<file path="config.mk">
export PLATFORM = asap7
export DESIGN_NAME = lane_seq
export DESIGN_NICKNAME = d
export VERILOG_FILES = /design/src/rtl/vect_pkg.sv /design/src/rtl/lane_seq.sv
export SDC_FILE = /design/constraint.sdc
export NUM_CORES = 1
export LEC_CHECK = 0
export BUFFER_PORTS_ARGS = -buffer_cell BUFx2_ASAP7_75t_R
export CAP_MARGIN = 20
export CORE_MARGIN = 2
export CORE_UTILIZATION = 40
export CORNER = BC
export DETAILED_ROUTE_END_ITERATION = 12
export GPL_TIMING_DRIVEN = 0
export PLACE_DENSITY = 0.72
export SYNTH_ARGS = -nofsm -noshare
export SYNTH_HDL_FRONTEND = slang
export SYNTH_SLANG_ARGS = --single-unit
</file>
<file path="constraint.sdc">
# times in ps, capacitances in fF
create_clock -name clk_i -period 190 [get_ports clk_i]
set_input_delay 9.5 -clock clk_i [delete_from_list [all_inputs] [get_ports clk_i]]
set_output_delay 9.5 -clock clk_i [all_outputs]
set_load 2 [all_outputs]
</file>
<file path="src/rtl/vect_pkg.sv">
// Shared vector-unit types: the decoded arithmetic instruction handed from decode to the lanes.
package vect_pkg;

  typedef struct packed {
    logic [3:0] op;
    logic [4:0] vd;
    logic [4:0] vs1;
    logic [4:0] vs2;
    logic       masked;
  } arithm_instr_t;

endpackage

</file>
<file path="src/rtl/lane_seq.sv">
// Lane sequencer: FIFO of decoded instructions broadcast one at a time to LANES lanes.
// Define LANE_SEQ_WDT_EN to build the WAIT watchdog that sets sticky err_o and forces retirement.
module lane_seq
  import vect_pkg::*;
#(
  parameter int DATA_WIDTH = 32,
  parameter int LANES      = 4,
  parameter int DEPTH      = 4,
  parameter int WDT_CYCLES = 1024
) (
  input  logic                       clk_i,
  input  logic                       resetn_i,
  input  logic                       instr_valid_i,
  input  arithm_instr_t              instr_i,
  input  logic [DATA_WIDTH-1:0]      rs1_i,
  output logic                       instr_ready_o,
  output logic                       lane_instr_req_o,
  output logic                       lane_instr_valid_o,
  output arithm_instr_t              lane_instr_o,
  output logic [DATA_WIDTH-1:0]      lane_rs1_o,
  input  logic [LANES-1:0]           lane_ready_i,
  output logic                       done_o,
  output logic                       busy_o,
  output logic [$clog2(DEPTH):0]     count_o,
  output logic                       err_o
);

  localparam int PW = $clog2(DEPTH);
  localparam int CW = PW + 1;

  typedef enum logic [1:0] {IDLE, ISSUE, WAIT, DONE} state_t;

  state_t                state;
  logic [LANES-1:0]      done_mask;
  logic                  req;
  logic                  valid;
  logic                  done;

  logic [PW-1:0]         wr_ptr;
  logic [PW-1:0]         rd_ptr;
  logic [CW-1:0]         count;
  arithm_instr_t         instr_mem [DEPTH];
  logic [DATA_WIDTH-1:0] rs1_mem   [DEPTH];

  logic                  push;
  logic                  pop;
  logic                  all_done;
  logic                  wdt_fire;

  // Full blocks a push even when a pop retires an entry in the same cycle.
  assign push     = instr_valid_i && (count != CW'(DEPTH));
  assign pop      = (state == DONE);
  assign all_done = &(done_mask | lane_ready_i);

  always_ff @(posedge clk_i or negedge resetn_i) begin
    if (!resetn_i) begin
      wr_ptr <= '0;
      rd_ptr <= '0;
      count  <= '0;
    end else begin
      if (push) wr_ptr <= wr_ptr + 1'b1;
      if (pop)  rd_ptr <= rd_ptr + 1'b1;
      case ({push, pop})
        2'b10:   count <= count + 1'b1;
        2'b01:   count <= count - 1'b1;
        default: count <= count;
      endcase
    end
  end

  always_ff @(posedge clk_i) begin
    if (push) begin
      instr_mem[wr_ptr] <= instr_i;
      rs1_mem[wr_ptr]   <= rs1_i;
    end
  end

  always_ff @(posedge clk_i or negedge resetn_i) begin
    if (!resetn_i) begin
      state     <= IDLE;
      done_mask <= '0;
      req       <= 1'b0;
      valid     <= 1'b0;
      done      <= 1'b0;
    end else begin
      req  <= 1'b0;
      done <= 1'b0;
      case (state)
        IDLE: begin
          if (count != '0) begin
            state <= ISSUE;
            req   <= 1'b1;
            valid <= 1'b1;
          end
        end
        ISSUE: begin
          state     <= WAIT;
          done_mask <= '0;
        end
        WAIT: begin
          done_mask <= done_mask | lane_ready_i;
          if (all_done || wdt_fire) begin
            state <= DONE;
            done  <= 1'b1;
          end
        end
        DONE: begin
          state <= IDLE;
          valid <= 1'b0;
        end
        default: state <= IDLE;
      endcase
    end
  end

`ifdef LANE_SEQ_WDT_EN
  localparam int WW = $clog2(WDT_CYCLES) + 1;

  logic [WW-1:0] wdt_cnt;
  logic          err;

  assign wdt_fire = (state == WAIT) && !all_done && (wdt_cnt == WW'(WDT_CYCLES - 1));

  always_ff @(posedge clk_i or negedge resetn_i) begin
    if (!resetn_i) begin
      wdt_cnt <= '0;
      err     <= 1'b0;
    end else begin
      if (state == ISSUE)     wdt_cnt <= '0;
      else if (state == WAIT) wdt_cnt <= wdt_cnt + 1'b1;
      if (wdt_fire) err <= 1'b1;
    end
  end

  assign err_o = err;
`else
  logic unused_wdt;
  assign unused_wdt = (WDT_CYCLES == 0);
  assign wdt_fire   = 1'b0;
  assign err_o      = 1'b0;
`endif

  assign instr_ready_o      = (count != CW'(DEPTH));
  assign lane_instr_req_o   = req;
  assign lane_instr_valid_o = valid;
  assign done_o             = done;
  assign busy_o             = (state != IDLE) || (count != '0);
  assign count_o            = count;
  // Head stays put until DONE pops it, so lanes may keep reading rs1 during execution.
  assign lane_instr_o       = (count != '0) ? instr_mem[rd_ptr] : '0;
  assign lane_rs1_o         = (count != '0) ? rs1_mem[rd_ptr]   : '0;

endmodule
</file>
-- After elaboration in Yosys (flattened, before gate mapping)
Memories as Yosys holds them, arrays and structs flattened.
Index checks and enable logic that the tools add are counted.
- memories: 2
- logic and storage cells: 49
- input port bits: 59
- RAM bits: 208
- flip-flop bits (word level): 16
- multiplexer cells: 15
- equality and inequality tests: 8
- reductions and logical operators: 11
- $add $sub $neg: 4
- bitwise logic cells: 1
- memory list (memory ; depth ; width ; read ports ; clocked after memory_dff ; write ports ; line ; source):
    rs1_mem ; 4 ; 32 ; 1 ; 0 ; 1 ; lane_seq.sv:43 ; logic [DATA_WIDTH-1:0] rs1_mem [DEPTH];
    instr_mem ; 4 ; 20 ; 1 ; 0 ; 1 ; lane_seq.sv:42 ; arithm_instr_t instr_mem [DEPTH];
- operator list (operator ; number):
    $mux 32 ; 1
    $mux 20 ; 1
    $pmux 2 s4 ; 1
    $pmux 4 s2 ; 1
    $reduce_bool 2->1 ; 4
    $mux 1 ; 7
    $eq 2x2->1 const B ; 3
    $pmux 3 s2 ; 1
    $add 2x1->2 const B ; 2
    $eq 2x1->1 const B ; 2
    $mux 2 ; 2
    $ne 2x2->1 const B ; 2
    $or 4x4->4 ; 1
    $reduce_and 2->1 ; 2
    $reduce_and 4->1 ; 1
    $add 3x1->3 const B ; 1
    $ne 3x3->1 const B ; 1
    $reduce_bool 3->1 ; 1
    $sub 3x1->3 const B ; 1
    $logic_not 2->1 ; 1
    $pmux 1 s2 ; 1
    $logic_and 1x1->1 ; 1
    $logic_or 1x1->1 ; 1

-- Logic depth before layout (Yosys ltp)
Gate-level depths: netlist of the first run.
- depth after elaboration: 4
- mapped depth: 7

-- Least setup slack after synthesis of the first run
Ideal clock, no wire load.
- path kind: reg-to-reg
- from: register count[0] (netlist: count_o[0])
- to: memory rs1_mem[2][0]
- period minus slack after synthesis: 180.8 ps
- path buffers: 2
- stages on the path, launching flop included: 7
- path slack: 9.2 ps
- data required time: 174.8 ps
- setup time: 15.2 ps
- data arrival time: 165.7 ps
- cells stage by stage: DFFASRHQNx1 NAND2x2 OA211x2 BUFx3 BUFx2 AND3x1 AO21x1
- longest elaborated chain between the ends: 4
- RTL lines (element ; line ; source):
    from (decl) ; lane_seq.sv:41 ; logic [CW-1:0] count;
    from (signal assigned) ; lane_seq.sv:64 ; 2'b10: count <= count + 1'b1;
    from (signal assigned) ; lane_seq.sv:65 ; 2'b01: count <= count - 1'b1;
    from (signal assigned) ; lane_seq.sv:66 ; default: count <= count;
    $ne 3x3->1 ; lane_seq.sv:51 ; assign push = instr_valid_i && (count != CW'(DEPTH));
    $logic_and 1x1->1 ; lane_seq.sv:51 ;
    $mux 1 ; lane_seq.sv:72 ; if (push) begin
    $mux 1 (not written as such) ; lane_seq.sv:74 ; rs1_mem[wr_ptr] <= rs1_i;
    to (decl) ; lane_seq.sv:43 ;
No other way between the ends.

-- Worst setup path in the final report of the first run
- from: register rd_ptr[0]
- to: output port lane_rs1_o[17]
- longest elaborated chain between the ends: 2
- RTL lines (element ; line ; source):
    from (decl) ; lane_seq.sv:40 ; logic [PW-1:0] rd_ptr;
    from (signal assigned) ; lane_seq.sv:62 ; if (pop) rd_ptr <= rd_ptr + 1'b1;
    $mem_v2 4x32 ; -- ;
    $mux 32 ; lane_seq.sv:151 ; assign lane_rs1_o = (count != '0) ? rs1_mem[rd_ptr] : '0;
    to (decl) ; lane_seq.sv:20 ; output logic [DATA_WIDTH-1:0] lane_rs1_o,
No other way between the ends.

==> out/qor.yml, run 1 <==
finClkSkew_ps: 4.52
critPathCaptureType: "output pin"
cts_tree: "done"
coreArea_sq_um: 374
post-place-ws_ps: -16.3
vias_per_cell: 6.81
swShare_pct: 36.1
path_clk_slew_ps: 13
synthDistinctLibCells: 29
drt_iter0_drc: 247
synth_cells: 1224
dr.pass1.iters: 4
synth_seq_cells: 224
hold_viol_final: 0
grt_pass1_vias: 11500
drive_gt1_share_pct: 43.7
p_int_mw: 7.71
place_congestion: 0.548
setup_ws_ps: -59.8
fin_nets: 1730
grt_start_max_net_pins: 17
final_cell_mix: "412 x BUFx2, 213 x AO21x1, 208 x DFFHQNx1"
n_antenna_cell: 0
arrival_ps: 240
cts_root_buffer: "BUFx4"
pwr-share-clk_pct: 12.1
maxCapViolCount: 0
power_mw: 12.1
die_h_um: 23.6
final_common_cell: "BUFx2"
power.share.sequential_pct: 34.2
path_cells: "BUFx6f, BUFx4f, NAND2x1, OA211x2, OA21x2, BUFx2"
r2r_start: "count_o[0]$_DFFE_PN0P_"
netlist_area_sq_um: 153
io_pins: 120
vias: 12500
setup.worst_path.start: "rd_ptr[0]$_DFFE_PN0P_"
p_leak_nw: 116
grt_pass1_wl_um: 6080
max_freq_ghz: 4.00
path_buf_inv: 3
dp_hpwl_um: 2600
fin_tns_setup_ps: -2962
power_density_nw_per_um2: 61200
fp-row-count: 71
min_from: "rs1_i[25]"
combPwrFrac_pct: 53.7
violations: "negative setup slack"
final_cells: 1830
crit_fanout: 10
slowest_stage: "DFFASRHQNx1"
rsz0062_at_grt: "true"
setup_viol: 54
netSwitchingPower_mw: 4.35
cts_buffer_depth: 3
portBuffers: 118
worstPathRequired_ps: 181
start_util_pct: 40.9
yosysWarnings: 1
worstHoldPathType: "primary input to register"
critPathTopFamily: "buffers and inverters"
status: "complete, but fails checks"
drc_errors: 0
gr-total-overflow: 0
crit_path_start_kind: "register"
layout_min_cycle_time_ps: 250
slowest_delay_ps: 49
multi_input_area_sq_um: 70.2
final_cell_area_sq_um: 197
cts.htree.levels: 1
ys_seq_area_share_pct: 43.6
syn_avg_cell_area_sq_um: 0.125
fin_crit_sh_pct: 131
area_growth_pct: 28.9
die_x_um: 23.6
wl_um: 3980
wire_per_inst_um: 2.17
ir_drop_mv: 13.2
die-area_sq_um: 555
async_flop_share_pct: 7.14
path_class: "register to output pin"
ant_nets: 0
fillers: 1932
dp_cells: 1499
placed_area_sq_um: 166
cts.sinks: 224
slew_headroom_pct: 83.3
worst_pin_slew_ps: 53.4
synth_ff_type: "DFFHQNx1"
clkLatencyLatePin_ps: 72
slew_violations: 0
numCtsBuffers: 27
grtUsageTotal_pct: 8.30
regArea_sq_um: 66.7
registers in the layout, indices dropped and copies added (netlist names):
name / flops
lane_instr_valid_o: 1
rd_ptr: 2
lane_instr_req_o: 1
done_o: 1
instr_mem: 80
rs1_mem: 128
done_mask: 4
count_o: 3
wr_ptr: 2
state: 2
per-stage QoR:
| stage | hold WS, ps | util [%] |
|---|---|---|
| after global routing | 0.120 | 52.7 |
| final | 2.72 | 52.7 |
| after global placement | 16.0 | 44.5 |
| after detailed placement | 15.9 | 44.5 |
| after floorplan | -7.40 | - |
| after CTS | 0.187 | 52.1 |
final timing paths:
kind	endpoint	slack, ps	cells past startpoint
min in group asynchronous	done_mask[3]$_DFFE_PN0P_	11	7
worst min register to register	instr_mem[2][0]$_DFFE_PP_	40	1
worst max-delay path	lane_rs1_o[17]	-60	6
worst max register to register	rs1_mem[2][30]$_DFFE_PP_	-0.3	7
max in group asynchronous	wr_ptr[0]$_DFFE_PN0P_	163	7
worst min-delay path	rs1_mem[1][25]$_DFFE_PP_	3	6
cell usage after synthesis, drive strengths merged, types with 2 or more instances:
cell,n,share of area (%)
AND4,2,0.13
AO22,3,0.26
OA21,57,3.8
AOI21,53,4.0
NAND2,112,6.5
OA211,110,8.4
AO21,213,12
AND2,6,0.38
BUF,99,5.5
AND3,52,3.0
OR3,3,0.17
NOR2,105,6.0
DFFHQN,208,40
INV,173,4.9
DFFASRHQN,16,4.0
XNOR2,6,0.63
area by class of cell:
type | instances | area share [%]
Sequential cell | 224 | 33.9
Timing Repair Buffer | 407 | 15.4
Tie cell | 17 | 0.377
Tap cell | 142 | 2.10
Clock buffer | 45 | 3.23
Multi-Input combinational cell | 726 | 35.6
Clock inverter | 1 | 0.0222
Inverter | 173 | 3.87
Buffer | 95 | 5.46
power by group through the flow:
stage	sequential (mW)	clock (mW)	combinational, mW
floorplan	4.14	0	4.78
detailed placement	4.20	0	5.96
CTS	4.12	1.46	6.38
global route	4.18	1.52	6.77
finish	4.13	1.46	6.48
global placement	4.19	0	5.92
worst min-delay path: stages:
cell and delay [ps]:
BUFx2 10, BUFx2 12, BUFx2 12, BUFx2 12
BUFx2 15, AO21x1 15
timing repair:
| action | CTS | global route |
|---|---|---|
| endpoints found under the setup margin | 162 | 172 |
| resized for setup | 73 | 38 |
| setup buffers | 14 | 1 |
| pin swaps | 5 | 3 |
| gates cloned | 1 | 4 |
| endpoints found under the hold margin | 234 | 14 |
| hold buffers | 261 | 9 |
cells by family (layout without fill, tap and decap cells):
| logic type | after synthesis | count (layout) | share of synthesized area, % |
|---|---|---|---|
| buf+inv | 272 | 721 | 10.5 |
| compound gates | 437 | 437 | 28.8 |
| other cells | 2 | 17 | 0.0572 |
| xor+xnor | 7 | 7 | 0.734 |
| flops | 224 | 224 | 43.6 |
| simple gates | 282 | 282 | 16.3 |
routing by layer:
layer / up-vias / share of wire [%] / track usage, % / wire length [um]
M1: 4904 / - / - / -
M2: 6634 / 39 / 19.3 / 1550
M3: 786 / 47 / 16.9 / 1880
M4: 134 / 10 / 2.02 / 409
M5: 2 / 3.4 / 2.01 / 137
M6: 0 / 0 / 0 / 0
M7: - / 0 / 0 / 0
(Power assumes the default switching activity.)
==> run 2, diff against run 1 <==
PLACE_DENSITY = 0.65   (was 0.72)
==> out/qor.yml, run 2 (synthesized netlist as in run 1, its figures left out) <==
status: "complete, but fails checks"
violations: "negative setup slack"
cts.sinks: 224
top_register: "rs1_mem"
io_pins: 120
path_clk_slew_ps: 12
fin_nets: 1781
wire_per_inst_um: 2.21
crit_fanout: 10
setup_ws_ps: -60.5
cts_root_buffer: "BUFx4"
dp_hpwl_um: 2610
worstPathRequired_ps: 181
grt_pass1_wl_um: 6110
dr.pass1.iters: 4
cts_buffer_depth: 3
wl_um: 4170
rsz0062_at_grt: "true"
setup_viol: 89
portBuffers: 118
die_x_um: 23.6
ir_drop_mv: 12.0
arrival_ps: 241
start_util_pct: 40.9
power_mw: 13.0
place_congestion: 0.553
fp-row-count: 71
p_leak_nw: 127
area_growth_pct: 35.5
die-area_sq_um: 555
grtUsageTotal_pct: 8.49
ant_nets: 0
power_density_nw_per_um2: 62600
slew_violations: 0
final_common_cell: "BUFx2"
drive_gt1_share_pct: 45.8
fin_crit_sh_pct: 132
hold_viol_final: 0
final_cells: 1886
slew_headroom_pct: 83.2
grt_pass1_vias: 11400
maxCapViolCount: 0
vias: 12600
cts.htree.levels: 1
path_class: "register to output pin"
clkLatencyLatePin_ps: 77
largest_register_ffs: 128
cts_tree: "done"
grt_start_max_net_pins: 17
crit_path_start_kind: "register"
worst_pin_slew_ps: 53.8
max_freq_ghz: 3.99
layout_min_cycle_time_ps: 250
dp_cells: 1499
coreArea_sq_um: 374
vias_per_cell: 6.70
numCtsBuffers: 28
critPathCaptureType: "output pin"
top_regs: "rs1_mem: 128 flops, instr_mem: 80 flops, done_mask: 4 flops"
final_cell_mix: "394 x BUFx2, 213 x AO21x1, 208 x DFFHQNx1"
finClkSkew_ps: 7.21
die_h_um: 23.6
n_antenna_cell: 0
drc_errors: 0
gr-total-overflow: 0
drt_iter0_drc: 182
worstHoldPathType: "primary input to async pin"
run 2: changes by cell type in the layout (fill, tap and decap cells not counted), sizes merged:
cell	delta
NAND2	+1
AND2	+1
BUF	+54
run 2: layout make-up:
class | count | area (sq um)
Timing Repair Buffer | 455 | 37.3
Clock buffer | 51 | 7.60
Sequential cell | 224 | 66.7
Tap cell | 142 | 4.14
Tie cell | 17 | 0.744
Clock inverter | 1 | 0.0729
Inverter | 173 | 7.70
Multi-Input combinational cell | 728 | 70.7
Fill cell | 1971 | 166
Buffer | 95 | 12.3
run 2: where the power goes:
part | switching, mW | internal [mW] | total [mW]
registers | 0.667 | 3.45 | 4.12
logic | 3.19 | 4.00 | 7.19
clock network | 0.680 | 0.991 | 1.67
run 2: metal layers:
metal,GRT usage (%),vias up,wire length [um]
M5,2.25,2,138
M3,17.1,681,1970
M7,0,-,0
M2,20.1,6812,1720
M6,0,0,0
M4,1.77,124,340
M1,-,5013,-
run 2: repair_timing:
item / 4_1_cts / 5_1_grt
cloned: 10 / 12
gates resized for setup: 159 / 78
setup endpoints to repair: 215 / 200
pin swaps: 6 / 40
hold endpoints to repair: 234 / 0
hold buffers: 289 / 0
setup buffers: 13 / 16
run 2: path summary, 6_finish.rpt:
| check | from | endpoint | slack, ps | cells after the start |
|---|---|---|---|---|
| setup / recovery | rd_ptr[0]$_DFFE_PN0P_ | lane_rs1_o[31] | -60 | 6 |
| hold / removal | resetn_i | done_mask[0]$_DFFE_PN0P_ | 6 | 7 |
| setup reg to reg | count_o[0]$_DFFE_PN0P_ | instr_mem[2][5]$_DFFE_PP_ | -9 | 8 |
| hold reg to reg | instr_mem[2][0]$_DFFE_PP_ | instr_mem[2][0]$_DFFE_PP_ | 39 | 1 |
| max in group asynchronous | resetn_i | rd_ptr[1]$_DFFE_PN0P_ | 167 | 7 |
| min in group clk_i | lane_ready_i[3] | done_mask[3]$_DFFE_PN0P_ | 7 | 7 |
run 2: critical path: stages (launching register included):
cell and delay, ps:
DFFASRHQNx1 43, BUFx6f 18, BUFx2 29, NAND2x1 9, OA211x2 27, OA21x2 19, BUFx2 16
run 2: per-stage QoR:
| step | instance area [sq um] | util [%] | setup TNS, ps | setup slack [ps] | hold WS (ps) |
|---|---|---|---|---|---|
| after global placement | 166 | 44.5 | -1278 | -15.1 | 15.8 |
| after global routing | 207 | 55.5 | -3939 | -72.4 | 2.95 |
| after floorplan | 154 | - | 0 | 9.15 | -7.40 |
| final | 207 | 55.5 | -3204 | -60.5 | 5.80 |
| after CTS | 202 | 54.1 | -3136 | -62.2 | 1.59 |
| after detailed placement | 166 | 44.5 | -1483 | -15.8 | 15.9 |
